$ cat config.mk
export PLATFORM = ihp-sg13g2
export DESIGN_NAME = uart_tx_param_flat
export DESIGN_NICKNAME = d
export VERILOG_FILES = /design/src/rtl/uart_pkg.sv /design/src/rtl/uart_tx_param_if.sv /design/src/rtl/uart_baud_gen.sv /design/src/rtl/uart_tx_param.sv /design/src/flat_wrapper.sv
export SDC_FILE = /design/constraint.sdc
export NUM_CORES = 1
export LEC_CHECK = 0
export ABC_CLOCK_PERIOD_IN_PS = 1900
export BUFFER_PORTS_ARGS = -buffer_cell sg13g2_buf_2
export CORE_MARGIN = 18
export CORE_UTILIZATION = 25
export DETAILED_ROUTE_END_ITERATION = 16
export GPL_ROUTABILITY_DRIVEN = 0
export GPL_TIMING_DRIVEN = 0
export SLEW_MARGIN = 15
export SYNTH_ARGS = -nofsm -noshare
export SYNTH_HDL_FRONTEND = slang
export SYNTH_SLANG_ARGS = --single-unit
$ cat constraint.sdc
create_clock -name clk -period 1.9 [get_ports clk]
set_clock_uncertainty 0.05 [all_clocks]
set_input_delay 0.38 -clock clk [delete_from_list [all_inputs] [get_ports clk]]
set_output_delay 0.38 -clock clk [all_outputs]
set_load 0.005 [all_outputs]
$ cat src/rtl/uart_pkg.sv
// Shared constants for the parametrised UART transmitter: FSM state encodings,
// parity mode selectors and the parity helper used at word capture.
package uart_pkg;

  localparam logic [2:0] IDLE   = 3'd0;
  localparam logic [2:0] START  = 3'd1;
  localparam logic [2:0] DATA   = 3'd2;
  localparam logic [2:0] PARITY = 3'd3;
  localparam logic [2:0] STOP   = 3'd4;

  localparam int PARITY_NONE = 0;
  localparam int PARITY_EVEN = 1;
  localparam int PARITY_ODD  = 2;

  // Unused upper bits must be zero so they do not disturb the XOR.
  function automatic logic parity_bit(input logic [8:0] data, input int mode);
    logic p;
    p = 1'b0;
    case (mode)
      PARITY_EVEN: p = ^data;
      PARITY_ODD:  p = ~(^data);
      default:     p = 1'b0;
    endcase
    return p;
  endfunction

endpackage

$ cat src/rtl/uart_tx_param_if.sv
// Host-side valid/ready word handshake into the UART transmitter.
// master = host/FIFO side, slave = transmitter side.
interface uart_tx_param_if #(
  parameter int DATA_BITS = 8
);
  logic [DATA_BITS-1:0] tx_data;
  logic                 tx_valid;
  logic                 tx_ready;

  modport master (output tx_data, output tx_valid, input tx_ready);
  modport slave  (input tx_data, input tx_valid, output tx_ready);
endinterface

$ cat src/rtl/uart_baud_gen.sv
// Bit-period divider: counts 0..CLKS_PER_BIT-1 while enabled and pulses tick
// on the last count; clear forces the phase back to zero.
module uart_baud_gen #(
  parameter int CLKS_PER_BIT = 434
) (
  input  logic clk,
  input  logic reset,
  input  logic en,
  input  logic clear,
  output logic tick
);
  localparam int W = $clog2(CLKS_PER_BIT);
  localparam logic [W-1:0] LAST = W'(CLKS_PER_BIT - 1);

  logic [W-1:0] cnt;

  assign tick = en && (cnt == LAST);

  always_ff @(posedge clk or posedge reset) begin
    if (reset) begin
      cnt <= '0;
    end else if (clear || tick) begin
      cnt <= '0;
    end else if (en) begin
      cnt <= cnt + 1'b1;
    end
  end
endmodule

$ cat src/rtl/uart_tx_param.sv
// Parametrised UART transmitter: one word per valid/ready handshake, framed as
// start, DATA_BITS data LSB-first, optional parity and 1 or 2 stop bits.
//
// state  | meaning
// IDLE   | line high, ready for a word; first IDLE cycle after a frame carries done
// START  | start bit (low) for one bit period
// DATA   | data bits from the shift register, LSB first
// PARITY | parity bit captured at accept (only when PARITY_MODE != 0)
// STOP   | STOP_BITS periods of high line
module uart_tx_param
  import uart_pkg::*;
#(
  parameter int DATA_BITS    = 8,
  parameter int PARITY_MODE  = 0,
  parameter int STOP_BITS    = 1,
  parameter int CLKS_PER_BIT = 434
) (
  input  logic              clk,
  input  logic              reset,
  uart_tx_param_if.slave    host,
  output logic              tx,
  output logic              busy,
  output logic              done
);

  if (DATA_BITS < 5 || DATA_BITS > 9) begin : g_bad_data_bits
    $error("uart_tx_param: DATA_BITS must be in 5..9");
  end
  if (PARITY_MODE < 0 || PARITY_MODE > 2) begin : g_bad_parity_mode
    $error("uart_tx_param: PARITY_MODE must be 0, 1 or 2");
  end
  if (STOP_BITS < 1 || STOP_BITS > 2) begin : g_bad_stop_bits
    $error("uart_tx_param: STOP_BITS must be 1 or 2");
  end
  if (CLKS_PER_BIT < 2) begin : g_bad_clks_per_bit
    $error("uart_tx_param: CLKS_PER_BIT must be >= 2");
  end

  localparam logic [3:0] LAST_BIT  = 4'(DATA_BITS - 1);
  localparam logic       LAST_STOP = 1'(STOP_BITS - 1);

  logic [2:0]           state;
  logic [DATA_BITS-1:0] shreg;
  logic [3:0]           bit_cnt;
  logic                 stop_cnt;
  logic                 par_bit;
  logic                 accept;
  logic                 tick;

  assign host.tx_ready = (state == IDLE) && !reset;
  assign accept        = host.tx_valid && host.tx_ready;

  // Cleared on accept so the start bit always lasts a full period.
  uart_baud_gen #(
    .CLKS_PER_BIT(CLKS_PER_BIT)
  ) u_baud_gen (
    .clk  (clk),
    .reset(reset),
    .en   (busy),
    .clear(accept),
    .tick (tick)
  );

  always_ff @(posedge clk or posedge reset) begin
    if (reset) begin
      state    <= IDLE;
      tx       <= 1'b1;
      busy     <= 1'b0;
      done     <= 1'b0;
      shreg    <= '0;
      bit_cnt  <= '0;
      stop_cnt <= 1'b0;
      par_bit  <= 1'b0;
    end else begin
      done <= 1'b0;
      case (state)
        IDLE: begin
          if (accept) begin
            shreg    <= host.tx_data;
            par_bit  <= parity_bit(9'(host.tx_data), PARITY_MODE);
            bit_cnt  <= '0;
            stop_cnt <= 1'b0;
            tx       <= 1'b0;
            busy     <= 1'b1;
            state    <= START;
          end
        end
        START: begin
          if (tick) begin
            tx    <= shreg[0];
            shreg <= shreg >> 1;
            state <= DATA;
          end
        end
        DATA: begin
          if (tick) begin
            if (bit_cnt == LAST_BIT) begin
              if (PARITY_MODE != PARITY_NONE) begin
                tx    <= par_bit;
                state <= PARITY;
              end else begin
                tx    <= 1'b1;
                state <= STOP;
              end
            end else begin
              tx      <= shreg[0];
              shreg   <= shreg >> 1;
              bit_cnt <= bit_cnt + 1'b1;
            end
          end
        end
        PARITY: begin
          if (tick) begin
            tx    <= 1'b1;
            state <= STOP;
          end
        end
        STOP: begin
          if (tick) begin
            if (stop_cnt == LAST_STOP) begin
              state <= IDLE;
              busy  <= 1'b0;
              done  <= 1'b1;
            end else begin
              stop_cnt <= 1'b1;
            end
          end
        end
        default: begin
          state <= IDLE;
          tx    <= 1'b1;
          busy  <= 1'b0;
        end
      endcase
    end
  end

endmodule

$ cat src/flat_wrapper.sv
// flat-port wrapper written by rule: the top's interface ports become plain ports
module uart_tx_param_flat import uart_pkg::*;
#(
  parameter int DATA_BITS    = 8,
  parameter int PARITY_MODE  = 0,
  parameter int STOP_BITS    = 1,
  parameter int CLKS_PER_BIT = 434
)
  (clk, reset, tx, busy, done, host_tx_data, host_tx_valid, host_tx_ready);
  uart_tx_param_if #(.DATA_BITS(DATA_BITS)) host_i ();
  input  logic clk;
  input  logic reset;
  output logic tx;
  output logic busy;
  output logic done;
  input wire logic [$bits(host_i.tx_data)-1:0] host_tx_data;
  input wire logic [$bits(host_i.tx_valid)-1:0] host_tx_valid;
  output wire logic [$bits(host_i.tx_ready)-1:0] host_tx_ready;
  assign host_i.tx_data = host_tx_data;
  assign host_i.tx_valid = host_tx_valid;
  assign host_tx_ready = host_i.tx_ready;
  uart_tx_param #(.DATA_BITS(DATA_BITS), .PARITY_MODE(PARITY_MODE), .STOP_BITS(STOP_BITS), .CLKS_PER_BIT(CLKS_PER_BIT)) u_core (.clk(clk), .reset(reset), .host(host_i), .tx(tx), .busy(busy), .done(done));
endmodule
# [Yosys cells after proc, flatten, opt, wreduce, memory -nomap -nowiden]
# Cells that the tools add are included.
# W data, S select, Z words.
[classes] add_sub_neg=2 eq_ne=14 n_mux=35 bitwise_logic=2 reduce_logical=17
[ops] cell="$mux W8" n=4
[ops] cell="$pmux W8 S3" n=1
[ops] cell="$mux W3" n=7
[ops] cell="$mux W9" n=2
[ops] cell="$pmux W3 S5" n=1
[ops] cell="$ne A2 B2 Y1 const B" n=7
[ops] cell="$mux W1" n=13
[ops] cell="$mux W4" n=3
[ops] cell="$reduce_and A5 Y1" n=2
[ops] cell="$add A9 B1 Y9 const B" n=1
[ops] cell="$eq A9 B9 Y1 const B" n=1
[ops] cell="$pmux W4 S2" n=1
[ops] cell="$reduce_and A4 Y1" n=2
[ops] cell="$reduce_and A7 Y1" n=1
[ops] cell="$eq A3 B2 Y1 const B" n=2
[ops] cell="$reduce_bool A2 Y1" n=3
[ops] cell="$pmux W1 S5" n=1
[ops] cell="$add A4 B1 Y4 const B" n=1
[ops] cell="$eq A4 B3 Y1 const B" n=1
[ops] cell="$eq A3 B1 Y1 const B" n=1
[ops] cell="$eq A3 B3 Y1 const B" n=1
[ops] cell="$logic_and A1 B1 Y1" n=3
[ops] cell="$logic_not A3 Y1" n=1
[ops] cell="$pmux W1 S3" n=1
[ops] cell="8 further kinds" n=9
[totals] reg_bits=28 in_bits=11 output_inout_bits=4 elab_cells=78

# [Depth between registers and ports, before layout]
# Gate-level depths: netlist (run 1).
[logic_depth] depth_word=5 depth_mapped=6 depth_no_buf=5

# [Modules after synthesis]
# From an unflattened synthesis (run 1), not the netlist that was laid out.
[unflattened] hier_cells=147 hier_area_um2=2685.3
[by_module_without_submodules] module="uart_tx_param" n_inst=1 cells_per_inst=95 area_per_inst_um2=1785.3 seq_area_each_um2=881.8
[by_module_without_submodules] module="uart_baud_gen" n_inst=1 cells_per_inst=52 area_per_inst_um2=899.9 seq_area_each_um2=440.9

# [Least setup slack after synthesis (run 1)]
# Ideal clock, no wire load.
[synth_path] path_kind="reg2reg" start="register u_core.busy" end="register u_core.shreg[7]" setup_ns=0.122 t_arrival_ns=1.063 t_required_ns=1.728 setup_slack_ns=0.665 stages_incl_launch_ff=7 n_path_buf=2 synth_period_minus_slack_ns=1.235 path_cell_list="dfrbpq_1 and4_1 nand4_1 buf_4 a221oi_1 buf_4 mux2_1"
[synth_between] elab_chain_cells=3 word_cells_on_any_way=4 cone_classes="eq/ne: 2; reduce/logical: 2"
[synth_rtl] item="start: declaration" line="uart_tx_param.sv:22" rtl="output logic busy,"
[synth_rtl] item="start signal: assignment" line="uart_tx_param.sv:68" rtl="busy <= 1'b0;"
[synth_rtl] item="start signal: assignment" line="uart_tx_param.sv:84" rtl="busy <= 1'b1;"
[synth_rtl] item="start signal: assignment" line="uart_tx_param.sv:122" rtl="busy <= 1'b0;"
[synth_rtl] item="$logic_and A1 B1 Y1 *" line="uart_baud_gen.sv:17" rtl="assign tick = en && (cnt == LAST);"
[synth_rtl] item="$ne A2 B2 Y1 (no line)"
[synth_rtl] item="$reduce_and A5 Y1 (no line) *"
[synth_rtl] item="end signal: assignment" line="uart_tx_param.sv:79" rtl="shreg <= host.tx_data;"
[synth_rtl] item="end signal: assignment" line="uart_tx_param.sv:91" rtl="shreg <= shreg >> 1;"
[synth_rtl] item="end signal: assignment" line="uart_tx_param.sv:107" rtl="shreg <= shreg >> 1;"
[synth_rtl] item="end: declaration" line="uart_tx_param.sv:43" rtl="logic [DATA_BITS-1:0] shreg;"
# Every way passes the cells marked *; elsewhere a longest branch is shown, timed or not.
# A chain may end at the register's enable or synchronous reset.

# [Worst setup path after layout (run 1)]
[layout_path] start="register u_core.state[0]" end="register u_core.shreg[3]"
[layout_between] elab_chain_cells=5 word_cells_on_any_way=12 cone_classes="eq/ne: 6; mux: 1; reduce/logical: 5"
[layout_rtl] item="start: declaration" line="uart_tx_param.sv:42" rtl="logic [2:0] state;"
[layout_rtl] item="start signal: assignment" line="uart_tx_param.sv:66" rtl="state <= IDLE;"
[layout_rtl] item="start signal: assignment" line="uart_tx_param.sv:85" rtl="state <= START;"
[layout_rtl] item="start signal: assignment" line="uart_tx_param.sv:92" rtl="state <= DATA;"
[layout_rtl] item="$logic_not A3 Y1" line="uart_tx_param.sv:50, uart_tx_param.sv:76"
[layout_rtl] item="$logic_and A1 B1 Y1" line="uart_tx_param.sv:50" rtl="assign host.tx_ready = (state == IDLE) && !reset;"
[layout_rtl] item="$logic_and A1 B1 Y1" line="uart_tx_param.sv:51" rtl="assign accept = host.tx_valid && host.tx_ready;"
[layout_rtl] item="$ne A2 B2 Y1 (no line)"
[layout_rtl] item="$reduce_and A5 Y1 (no line)"
# Parallel ways exist; a longest one is shown, timed or not.

==> impl_results.md, run 1 <==
- Leakage power: 0.4560 uW
- DRT Pass-1 Iters: 4
- Commonest cells post-synth: dfrbpq_1, nor2_1, mux2_1
- Slew @ Worst Pin: 0.2493 ns
- Crit Reg-Reg Startpoint: u_core.state[0]$_DFFE_PP0P_
- Syn_area_per_cell: 17.76 um2
- Via Count: 1028
- Post-Layout Inst Area: 0.002881 mm2
- Post-CTS Setup Bufs: 0
- Core ar.: 0.01000 mm2
- CP arrival: 1.53 ns
- Initial antenna violation count: 0
- Number of cells on the worst hold path: 1
- Detail Placement HPWL: 3.010 mm
- Worst reg-to-reg path cell count: 8
- Initial Util: 26.11%
- Slowest-stage cell, CP: a221oi_1
- Ant diodes: 0
- Cells after synthesis: 147
- Num tapcells: 0
- Slew headroom: 90.06%
- Area after DPL: 0.002803 mm2
- Max clock buf depth: 2
- CP Cell Sequence: buf_4, buf_1, xnor2_1, nor2_2, buf_1, a221oi_1, buf_4, mux2_1
- Count of cell types in the netlist: 27
- Die X: 138.2 um
- CP startpoint: u_core.state[0]$_DFFE_PP0P_
- Clock-pin slew on the worst setup and hold paths: 0.05 ns
- # nets final: 188
- Post-CTS Resized: 0
- Share of the synthesized area in the top cell type: 50.66%
- Fin crit period: 1.500 ns
- Row cnt: 26
- Critical path capture point type: flop
- Number of DRC markers in iteration 0: 54
- Num CTS Buffers: 5
- Fmax: 0.6667 GHz
- Ports: 15
- Post-DRT Antenna Nets: 0
- Min-Delay Startpoint: u_core.bit_cnt[3]$_DFFE_PP0P_
- Max capacitance violation total: 0
- Total chip power: 1219 uW
- Top FF cell, synth: dfrbpq_1
- Crit path kind: flop to flop
- Worst Path Max Fanout: 8
- Grt ovf: 0
- Max-slew violation count: 0
- WL Metal3: 1.737 mm
- Netlist Area Pre-Place: 0.002611 mm2
- Max-fanout violation count: 0
- Setup violators final: 0
- Metal2 wire length: 2.262 mm
- Status: completed
- Synthesized net count: 158
- Fin. Hold Viols: 0
- Top post-synthesis cells by area: dfrbpq_1, mux2_1, nor2_1, o21ai_1, a21oi_1
- H-tree depth: 2
- Die area: 0.01910 mm2
- Largest net degree at the start of global routing: 9
- Setup tns final: 0 ns
- CP peak stage delay: 0.20 ns
- Final wirelength: 4.021 mm
- CTS sink cnt: 27
- Seq/Total Area, Yosys: 50.66%
- Synth-to-Final Area Change: 10.35%
- Clock Tree Root: buf_4
- Drt drc: 0
- DR WL Metal4: 21 um
- CTS tree: done
- Pwr Density: 423.2 mW/mm2
- Share of cells above drive strength 1: 14.20%
- Post-synthesis sequential element count: 27
- CP Data Required Time: 1.93 ns
- Chip Height: 138.2 um
- Setup crit start kind: flop
- First-pass GRT wire length: 6.530 mm
- Cts hold-fix bufs: 0
- RSZ-0062 raised after global routing: no
- Maximum VDD drop: 3.115 mV
- Post-synth top area cell: dfrbpq_1
- Fin crit share: 78.95%
- Vias in the first global route: 1100
- Yosys warns: 1
- Wire per inst: 22.85 um
- Vias per cell: 5.841
- Layout filler cell count: 681
- Total GRT Usage: 3.081%
- Port Buf Inserts: 14
- Clock latency at the later pin of the worst-skew pair: 0.20 ns
- Top-count cell post-synth: dfrbpq_1
- Min-delay worst type: flop to flop
[cell usage in the layout, fill, tap and decap left out]
master,netlist,routed
a21o_1,2,2
a21oi_1,8,8
a221oi_1,1,1
a22oi_1,2,2
and2_1,4,4
and3_1,1,1
and4_1,4,4
buf_1,3,12
buf_2,0,14
buf_4,3,8
dfrbpq_1,27,27
inv_1,3,4
mux2_1,15,15
nand2_1,10,10
nand2b_1,4,4
nand3_1,5,5
nand4_1,1,1
nor2_1,20,20
nor2_2,1,1
nor2b_1,5,5
nor2b_2,1,1
nor3_1,1,1
nor4_1,1,1
nor4_2,1,1
o21ai_1,11,11
or2_1,3,3
xnor2_1,5,5
xor2_1,5,5
[stage by stage]
stage / hold slack (ns) / std cells / utilization (%) / setup WS, ns
after floorplan: 0.2231 / 147 / - / 0.6654
after global placement: 0.2385 / 161 / 27.38 / 0.5081
after detailed placement: 0.2425 / 170 / 28.03 / 0.3942
final: 0.2568 / 176 / 28.81 / 0.4000
after global routing: 0.2801 / 176 / 28.81 / 0.2676
after CTS: 0.2598 / 176 / 28.81 / 0.3713
[final cells by class]
type,count,area (um2),share of cell area [%]
Multi-Input combinational cell,111,1207,41.88
Inverter,3,16.33,0.5668
Timing Repair Buffer,23,192.3,6.675
Sequential cell,27,1323,45.91
Clock buffer,5,72.58,2.519
Clock inverter,1,5.443,0.1889
Buffer,6,65.32,2.267
[sequential cells by signal, summed over array words and instances (netlist names)]
signal and flops:
u_core.done 1, u_core.busy 1, u_core.bit_cnt 4, u_core.u_baud_gen.cnt 9, u_core.tx 1, u_core.shreg 8
u_core.state 3
[routing by layer]
| layer | track usage, % | share of wire (%) |
|---|---|---|
| Metal5 | 0 | 0 |
| Metal4 | 0 | 0.52 |
| Metal2 | 7.769 | 56 |
| Metal3 | 4.909 | 43 |
[final timing paths]
check                                                             to  slack [ns]
worst max-delay path                     u_core.shreg[3]$_DFFE_PP0P_        0.40
worst min-delay path                   u_core.bit_cnt[3]$_DFFE_PP0P_        0.26
worst max register to register           u_core.shreg[3]$_DFFE_PP0P_        0.40
worst min register to register         u_core.bit_cnt[3]$_DFFE_PP0P_        0.26
max in group asynchronous                u_core.shreg[3]$_DFFE_PP0P_        0.87
min in group asynchronous       u_core.u_baud_gen.cnt[2]$_DFFE_PP0P_        0.53
[power by group]
part	internal [uW]	total (uW)	switching [uW]
combinational	59.5	101	41.0
sequential	850	897	47.6
clock	99.1	222	122
[critical path, delay by kind of cell (launching register included)]
family / cells / cell delay (ns)
AND/OR/NAND/NOR: 1 / 0.06
XOR/XNOR: 1 / 0.14
buffers and inverters: 4 / 0.59
multiplexers: 1 / 0.17
AO/OA/AOI/OAI: 1 / 0.20
flip-flops: 1 / 0.18
[kinds of logic (layout without fill, tap and decap cells)]
| kind of cell | after synthesis | after routing | synth area share [%] |
|---|---|---|---|
| simple gates | 62 | 62 | 21.27 |
| flops | 27 | 27 | 50.66 |
| compound gates | 24 | 24 | 8.962 |
| mux | 15 | 15 | 10.42 |
| xor+xnor | 10 | 10 | 5.560 |
| buf+inv | 9 | 38 | 3.127 |
Power figures use the tool's default switching activity.
==> inputs of run 2 (changes only) <==
--- a/config.mk
+++ b/config.mk
@@ -5,7 +5,7 @@
 export SDC_FILE = /design/constraint.sdc
 export NUM_CORES = 1
 export LEC_CHECK = 0
-export ABC_CLOCK_PERIOD_IN_PS = 1900
+export ABC_CLOCK_PERIOD_IN_PS = 1510
 export BUFFER_PORTS_ARGS = -buffer_cell sg13g2_buf_2
 export CORE_MARGIN = 18
 export CORE_UTILIZATION = 25
==> constraint.sdc (replaced) <==
create_clock -name clk -period 1.51 [get_ports clk]
set_clock_uncertainty 0.05 [all_clocks]
set_input_delay 0.302 -clock clk [delete_from_list [all_inputs] [get_ports clk]]
set_output_delay 0.302 -clock clk [all_outputs]
set_load 0.005 [all_outputs]
==> run 2 against run 1 <==
Compared with the run above:
- non-clock buffer count is the same
- first-iteration DRC count shrank 15%
- setup slack lost 0.26 ns
- final area grew 0.13%
- sequential power grew 26%
- final cell count is the same
- power grew 26%
- clock power grew 26%
- combinational power grew 26%
- sequential share of layout area shrank 0.058 points
- utilization is essentially flat
- register-to-register slack lost 0.26 ns
- critical path type unchanged
- largest cell class unchanged
- highest routed layer unchanged
==> impl_results.md, run 2 (synthesized netlist as in run 1, its figures left out) <==
- Status: completed
- Crit path kind: flop to flop
- Largest regs: u_core.u_baud_gen.cnt (9), u_core.shreg (8), u_core.bit_cnt (4)
- Min-delay worst type: input pin to flop
- Num CTS Buffers: 5 (unchanged)
- Detail Placement HPWL: 3.010 mm (unchanged)
- Slew headroom: 90.05% (about the same)
- Fin. Hold Viols: 0 (unchanged)
- Row cnt: 26 (unchanged)
- Final wirelength: 4.009 mm (-0.30%)
- First-pass GRT wire length: 6.523 mm (-0.11%)
- Fmax: 0.7288 GHz (+9.3%)
- Vias per cell: 5.892 (+0.88%)
- Fin crit period: 1.372 ns (-0.1278 ns)
- Max-slew violation count: 0 (unchanged)
- Ant diodes: 0 (unchanged)
- Initial Util: 26.11% (unchanged)
- Drt drc: 0 (unchanged)
- Top sig layer: Metal4
- Synth-to-Final Area Change: 10.49%
- Setup tns final: 0 ns (unchanged)
- CP arrival: 1.40 ns (-0.13 ns)
- Die X: 138.2 um (unchanged)
- Pwr Density: 531.8 mW/mm2 (+26%)
- CP Cell Sequence: buf_4, buf_2, xnor2_1, nor2_2, buf_2, a221oi_1, buf_4, mux2_1
- Total GRT Usage: 3.081% (unchanged)
- Num tapcells: 0 (unchanged)
- Share of cells above drive strength 1: 15.34% (+1.1 points)
- Clock-pin slew on the worst setup and hold paths: 0.05 ns (about the same)
- CTS tree: done
- WL Metal3: 1.732 mm (-0.29%)
- CTS sink cnt: 27 (unchanged)
- Slew @ Worst Pin: 0.2494 ns (+0.0001326 ns)
- CP peak stage delay: 0.18 ns (-0.02 ns)
- Slowest-stage cell, CP: dfrbpq_1
- DRT Pass-1 Iters: 4 (unchanged)
- Metal2 wire length: 2.225 mm (-1.6%)
- Max reg flops: 9 (unchanged)
- Chip Height: 138.2 um (unchanged)
- Worst Path Max Fanout: 8 (unchanged)
- Total chip power: 1534 uW (+26%)
- Fin crit share: 90.87% (+12 points)
- Number of DRC markers in iteration 0: 46 (-15%)
- Wire per inst: 22.78 um (-0.30%)
- RSZ-0062 raised after global routing: no
- Most frequent cells in the layout: dfrbpq_1, nor2_1, buf_2
- Layout filler cell count: 679 (-0.29%)
- CP Data Required Time: 1.54 ns (-0.39 ns)
- Max capacitance violation total: 0 (unchanged)
- Clock latency at the later pin of the worst-skew pair: 0.20 ns (about the same)
- Setup violators final: 0 (unchanged)
- # nets final: 188 (unchanged)
- Ports: 15 (unchanged)
- Internal reg-to-reg setup slack: 0.14 ns (-0.26 ns)
- Clock Tree Root: buf_4
- Grt ovf: 0 (unchanged)
- Core ar.: 0.01000 mm2 (unchanged)
- Cts hold-fix bufs: 0 (unchanged)
- Critical path capture point type: flop
- Largest net degree at the start of global routing: 9 (unchanged)
- Port Buf Inserts: 14 (unchanged)
- Leakage power: 0.4561 uW (about the same)
- Max clock buf depth: 2 (unchanged)
- H-tree depth: 2 (unchanged)
- Initial antenna violation count: 0 (unchanged)
- Die area: 0.01910 mm2 (unchanged)
- Largest Register: u_core.u_baud_gen.cnt
- Vias in the first global route: 1101 (+0.091%)
- Post-DRT Antenna Nets: 0 (unchanged)
- Commonest non-fill, non-tap cell in the layout: dfrbpq_1
- Maximum VDD drop: 3.919 mV (+26%)
- Setup crit start kind: flop
- Max-fanout violation count: 0 (unchanged)
- Via Count: 1037 (+0.88%)
- DR WL Metal4: 50 um (+140%)
-- run 2: cell count changes in the layout (fill, tap and decap cells not counted) --
| cell | delta |
|---|---|
| buf_2 | +2 |
| buf_1 | -2 |
-- run 2: cell type report --
class / instances / area, um2 / share of cell area (%)
Sequential cell: 27 / 1323 / 45.85
Multi-Input combinational cell: 111 / 1207 / 41.82
Timing Repair Buffer: 23 / 196.0 / 6.792
Clock buffer: 5 / 72.58 / 2.516
Buffer: 6 / 65.32 / 2.264
Inverter: 3 / 16.33 / 0.5660
Clock inverter: 1 / 5.443 / 0.1887
-- run 2: worst max-delay path, delay by kind of cell, from the launching register on --
family	cells	cell delay, ns
AND/OR/NAND/NOR	1	0.06
XOR/XNOR	1	0.12
flip-flops	1	0.18
AO/OA/AOI/OAI	1	0.17
multiplexers	1	0.17
buffers and inverters	4	0.51
-- run 2: path summary, 6_finish.rpt --
kind / startpoint / end / cells past startpoint
max: u_core.state[0]$_DFFE_PP0P_ / u_core.shreg[3]$_DFFE_PP0P_ / 8
min: host_tx_valid / u_core.u_baud_gen.cnt[0]$_DFFE_PP0P_ / 2
max reg2reg: u_core.state[0]$_DFFE_PP0P_ / u_core.shreg[3]$_DFFE_PP0P_ / 8
min reg2reg: u_core.bit_cnt[3]$_DFFE_PP0P_ / u_core.bit_cnt[3]$_DFFE_PP0P_ / 1
max in group asynchronous: reset / u_core.shreg[3]$_DFFE_PP0P_ / 4
min in group asynchronous: reset / u_core.u_baud_gen.cnt[2]$_DFFE_PP0P_ / 3
-- run 2: timing repair --
item,4_1_cts,5_1_grt
pin swaps,0,0
gates resized for setup,1,1
setup endpoints to repair,7,8
setup buffers,0,0
-- run 2: report_power, final --
group,internal [uW],switching (uW)
Clock,125,154
Sequential,1070,59.8
Combinational,74.9,51.6
-- run 2: metal layers --
metal   up-vias  track usage, %
Metal4        0               0
Metal3       15           4.909
Metal5        -               0
Metal2      435           7.769
Metal1      587               -
-- run 2: stage by stage --
step                hold slack (ns)  std cells  setup slack, ns  area (um2)  utilization (%)
floorplan                    0.2231        147           0.2754        2611                -
global placement             0.2385        161           0.1887        2738            27.38
detailed placement           0.2425        170         0.004222        2803            28.03
CTS                          0.2021        176          0.04452        2883            28.83
global route                 0.2021        176          0.02326        2885            28.85
finish                       0.2109        176           0.1378        2885            28.85
==> inputs of run 3 (changes only) <==
--- a/config.mk
+++ b/config.mk
@@ -11,8 +11,10 @@
 export CORE_UTILIZATION = 25
 export DETAILED_ROUTE_END_ITERATION = 16
 export GPL_ROUTABILITY_DRIVEN = 0
-export GPL_TIMING_DRIVEN = 0
+export GPL_TIMING_DRIVEN = 1
+export REMOVE_ABC_BUFFERS = 1
 export SLEW_MARGIN = 15
 export SYNTH_ARGS = -nofsm -noshare
 export SYNTH_HDL_FRONTEND = slang
+export SYNTH_HIERARCHICAL = 1
 export SYNTH_SLANG_ARGS = --single-unit
==> run 3 against run 2 <==
Compared with the run above:
- combinational power grew to 3.0 times the previous value
- critical path depth is 2 lower
- largest power group unchanged
- sequential cell count unchanged
==> impl_results.md, run 3 <==
- Clock-pin slew on the worst setup and hold paths: 0.05 ns (about the same)
- Pwr Density: 682.2 mW/mm2 (+28%)
- Netlist Area Pre-Place: 0.002685 mm2 (+2.8%)
- Setup violators final: 0 (unchanged)
- Share of cells above drive strength 1: 15.43% (+0.088 points)
- Fin Hold WS: 0.2453 ns (+0.03441 ns)
- Num CTS Buffers: 5 (unchanged)
- Number of cells on the worst hold path: 2 (unchanged)
- Critical path capture point type: flop
- Vias per cell: 6.566 (+11%)
- CP arrival: 1.43 ns (+0.03 ns)
- Largest regs: u_core/u_baud_gen/cnt (9), u_core/shreg (8), u_core/bit_cnt (4)
- CP startpoint: u_core/u_baud_gen/cnt[4]$_DFFE_PP0P_
- Die X: 139.6 um (+1.0%)
- Wire per inst: 23.98 um (+5.3%)
- Cts hold-fix bufs: 0 (unchanged)
- Ports: 15 (unchanged)
- Slew headroom: 88.29% (-1.8 points)
- Row cnt: 27 (+3.8%)
- Fin crit period: 1.401 ns (+0.02925 ns)
- Layout filler cell count: 720 (+6.0%)
- First-pass GRT wire length: 7.070 mm (+8.4%)
- Area of the multi-input gates: 0.001212 mm2 (+0.45%)
- Crit Reg-Reg Startpoint: u_core/u_baud_gen/cnt[4]$_DFFE_PP0P_
- Initial Util: 25.50% (-0.61 points)
- Post-synthesis sequential element count: 27 (unchanged)
- Fin crit share: 92.81% (+1.9 points)
- Commonest non-fill, non-tap cell in the layout: dfrbpq_1
- Syn_area_per_cell: 18.27 um2 (+2.8%)
- Initial antenna violation count: 0 (unchanged)
- Largest net degree at the start of global routing: 9 (unchanged)
- Top-count cell post-synth: dfrbpq_1
- CP Cell Sequence: nand4_1, nor4_2, inv_4, a221oi_1, buf_2, mux2_1
- Grt ovf: 0 (unchanged)
- # nets final: 187 (-0.53%)
- H-tree depth: 2 (unchanged)
- Max reg flops: 9 (unchanged)
- Min-delay worst type: flop to flop
- Reg area: 0.001323 mm2 (unchanged)
- Cells after synthesis: 147 (unchanged)
- Final wirelength: 4.196 mm (+4.7%)
- Detail Placement HPWL: 3.199 mm (+6.3%)
- Total GRT Usage: 3.233% (+0.15 points)
- Top FF cell, synth: dfrbpq_1
- CP Data Required Time: 1.54 ns (about the same)
- DR WL Metal4: 53 um (+6.0%)
- Via Count: 1149 (+11%)
- Largest Register: u_core/u_baud_gen/cnt
- Seq/Total Area, Yosys: 49.26% (-1.4 points)
- Metal2 wire length: 2.218 mm (-0.31%)
- RSZ-0062 raised after global routing: no
- Min-Delay Startpoint: u_core/bit_cnt[2]$_DFFE_PP0P_
- Share of the synthesized area in the top cell type: 49.26% (-1.4 points)
- Chip Height: 139.6 um (+1.0%)
- Setup WS pre-CTS: 0.09984 ns (+0.09561 ns)
- DRT Pass-1 Iters: 4 (unchanged)
- Fin. Hold Viols: 0 (unchanged)
- Core ar.: 0.01053 mm2 (+5.3%)
- Non-filler cells, final: 175 (-0.57%)
- Synth-to-Final Area Change: 8.581%
- Clock latency at the later pin of the worst-skew pair: 0.20 ns (about the same)
- Post-synth top area cell: dfrbpq_1
- Slowest-stage cell, CP: nor4_2
- Fmax: 0.7135 GHz (-2.1%)
- CTS tree: done
- Commonest cells post-synth: dfrbpq_1, mux2_1, inv_1, o21ai_1, nand3_1
- Post-CTS Setup Bufs: 0 (unchanged)
- Most frequent cells in the layout: dfrbpq_1, mux2_1, buf_2
- WL Metal3: 1.924 mm (+11%)
- Number of DRC markers in iteration 0: 89 (+93%)
- Num tapcells: 0 (unchanged)
- Setup slack after layout: 0.1085 ns (-0.02925 ns)
- Worst reg-to-reg path cell count: 6 (-2)
- Count of cell types in the netlist: 31 (+15%)
- Max-slew violation count: 0 (unchanged)
- Yosys warns: 5 (+4)
- Max capacitance violation total: 0 (unchanged)
- Clock Tree Root: buf_4
- Post-DRT Antenna Nets: 0 (unchanged)
- Slew @ Worst Pin: 0.2936 ns (+0.04419 ns)
- Max-fanout violation count: 0 (unchanged)
- Top post-synthesis cells by area: dfrbpq_1, mux2_1, o21ai_1, a221oi_1, nand3_1
- Setup crit start kind: flop
- Max clock buf depth: 2 (unchanged)
- Maximum VDD drop: 3.273 mV (-16%)
- Drt drc: 0 (unchanged)
- Die area: 0.01950 mm2 (+2.1%)
- Leakage power: 0.4855 uW (+6.4%)
- Port Buf Inserts: 14 (unchanged)
- CTS sink cnt: 27 (unchanged)
- Status: completed
- Post-CTS Resized: 0 (-1)
- Ant diodes: 0 (unchanged)
- Worst Path Max Fanout: 8 (unchanged)
- Crit path kind: flop to flop
- Vias in the first global route: 1164 (+5.7%)
- CP peak stage delay: 0.26 ns (+0.08 ns)
- Post-Place Cells: 169 (-0.59%)
-- run 3: worst paths after layout --
check / to / slack (ns)
max: u_core/shreg[0]$_DFFE_PP0P_ / 0.11
min: u_core/bit_cnt[2]$_DFFE_PP0P_ / 0.25
max reg2reg: u_core/shreg[0]$_DFFE_PP0P_ / 0.11
min reg2reg: u_core/bit_cnt[2]$_DFFE_PP0P_ / 0.25
max in group asynchronous: u_core/shreg[1]$_DFFE_PP0P_ / 0.74
min in group asynchronous: u_core/u_baud_gen/cnt[1]$_DFFE_PP0P_ / 0.29
-- run 3: cells by family after synthesis --
| kind of cell | synth area share [%] |
|---|---|
| simple gates | 19.66 |
| buf+inv | 5.608 |
| compound gates | 11.28 |
| xor+xnor | 2.703 |
| mux | 11.49 |
| flops | 49.26 |
-- run 3: where the power goes --
part           internal (uW)  total [uW]  switching [uW]
logic                    222         383             161
clock network            124         268             144
registers               1240        1340             100
-- run 3: critical path: cells and delay by family (launching register included) --
kind | cells | cell delay [ns]
multiplexers | 1 | 0.18
AO/OA/AOI/OAI | 1 | 0.14
flip-flops | 1 | 0.23
AND/OR/NAND/NOR | 2 | 0.44
buffers and inverters | 2 | 0.24
-- run 3: final cells by class --
class                           instances  area share [%]
Clock inverter                          1          0.1867
Timing Repair Buffer                   28           7.965
Multi-Input combinational cell        102           41.57
Clock buffer                            5           2.489
Inverter                               12           2.427
Sequential cell                        27           45.36
-- run 3: metal layers --
layer | global-route usage, % | part of all wire, % | up-vias
Metal1 | - | - | 608
Metal5 | 0 | 0 | -
Metal2 | 8.054 | 53 | 518
Metal4 | 0 | 1.3 | 2
Metal3 | 5.224 | 46 | 21
-- run 3: through the flow --
step           setup TNS [ns]  instance area, um2  util (%)  power [uW]
6_report                    0                2916     27.68        1989
2_1_floorplan          -2.497                2605         -        1628
5_1_grt                     0                2916     27.68        2102
3_5_place_dp                0                2838     26.94        1736
4_1_cts                     0                2916     27.68        2004
3_3_place_gp                0                2838     26.94        1721
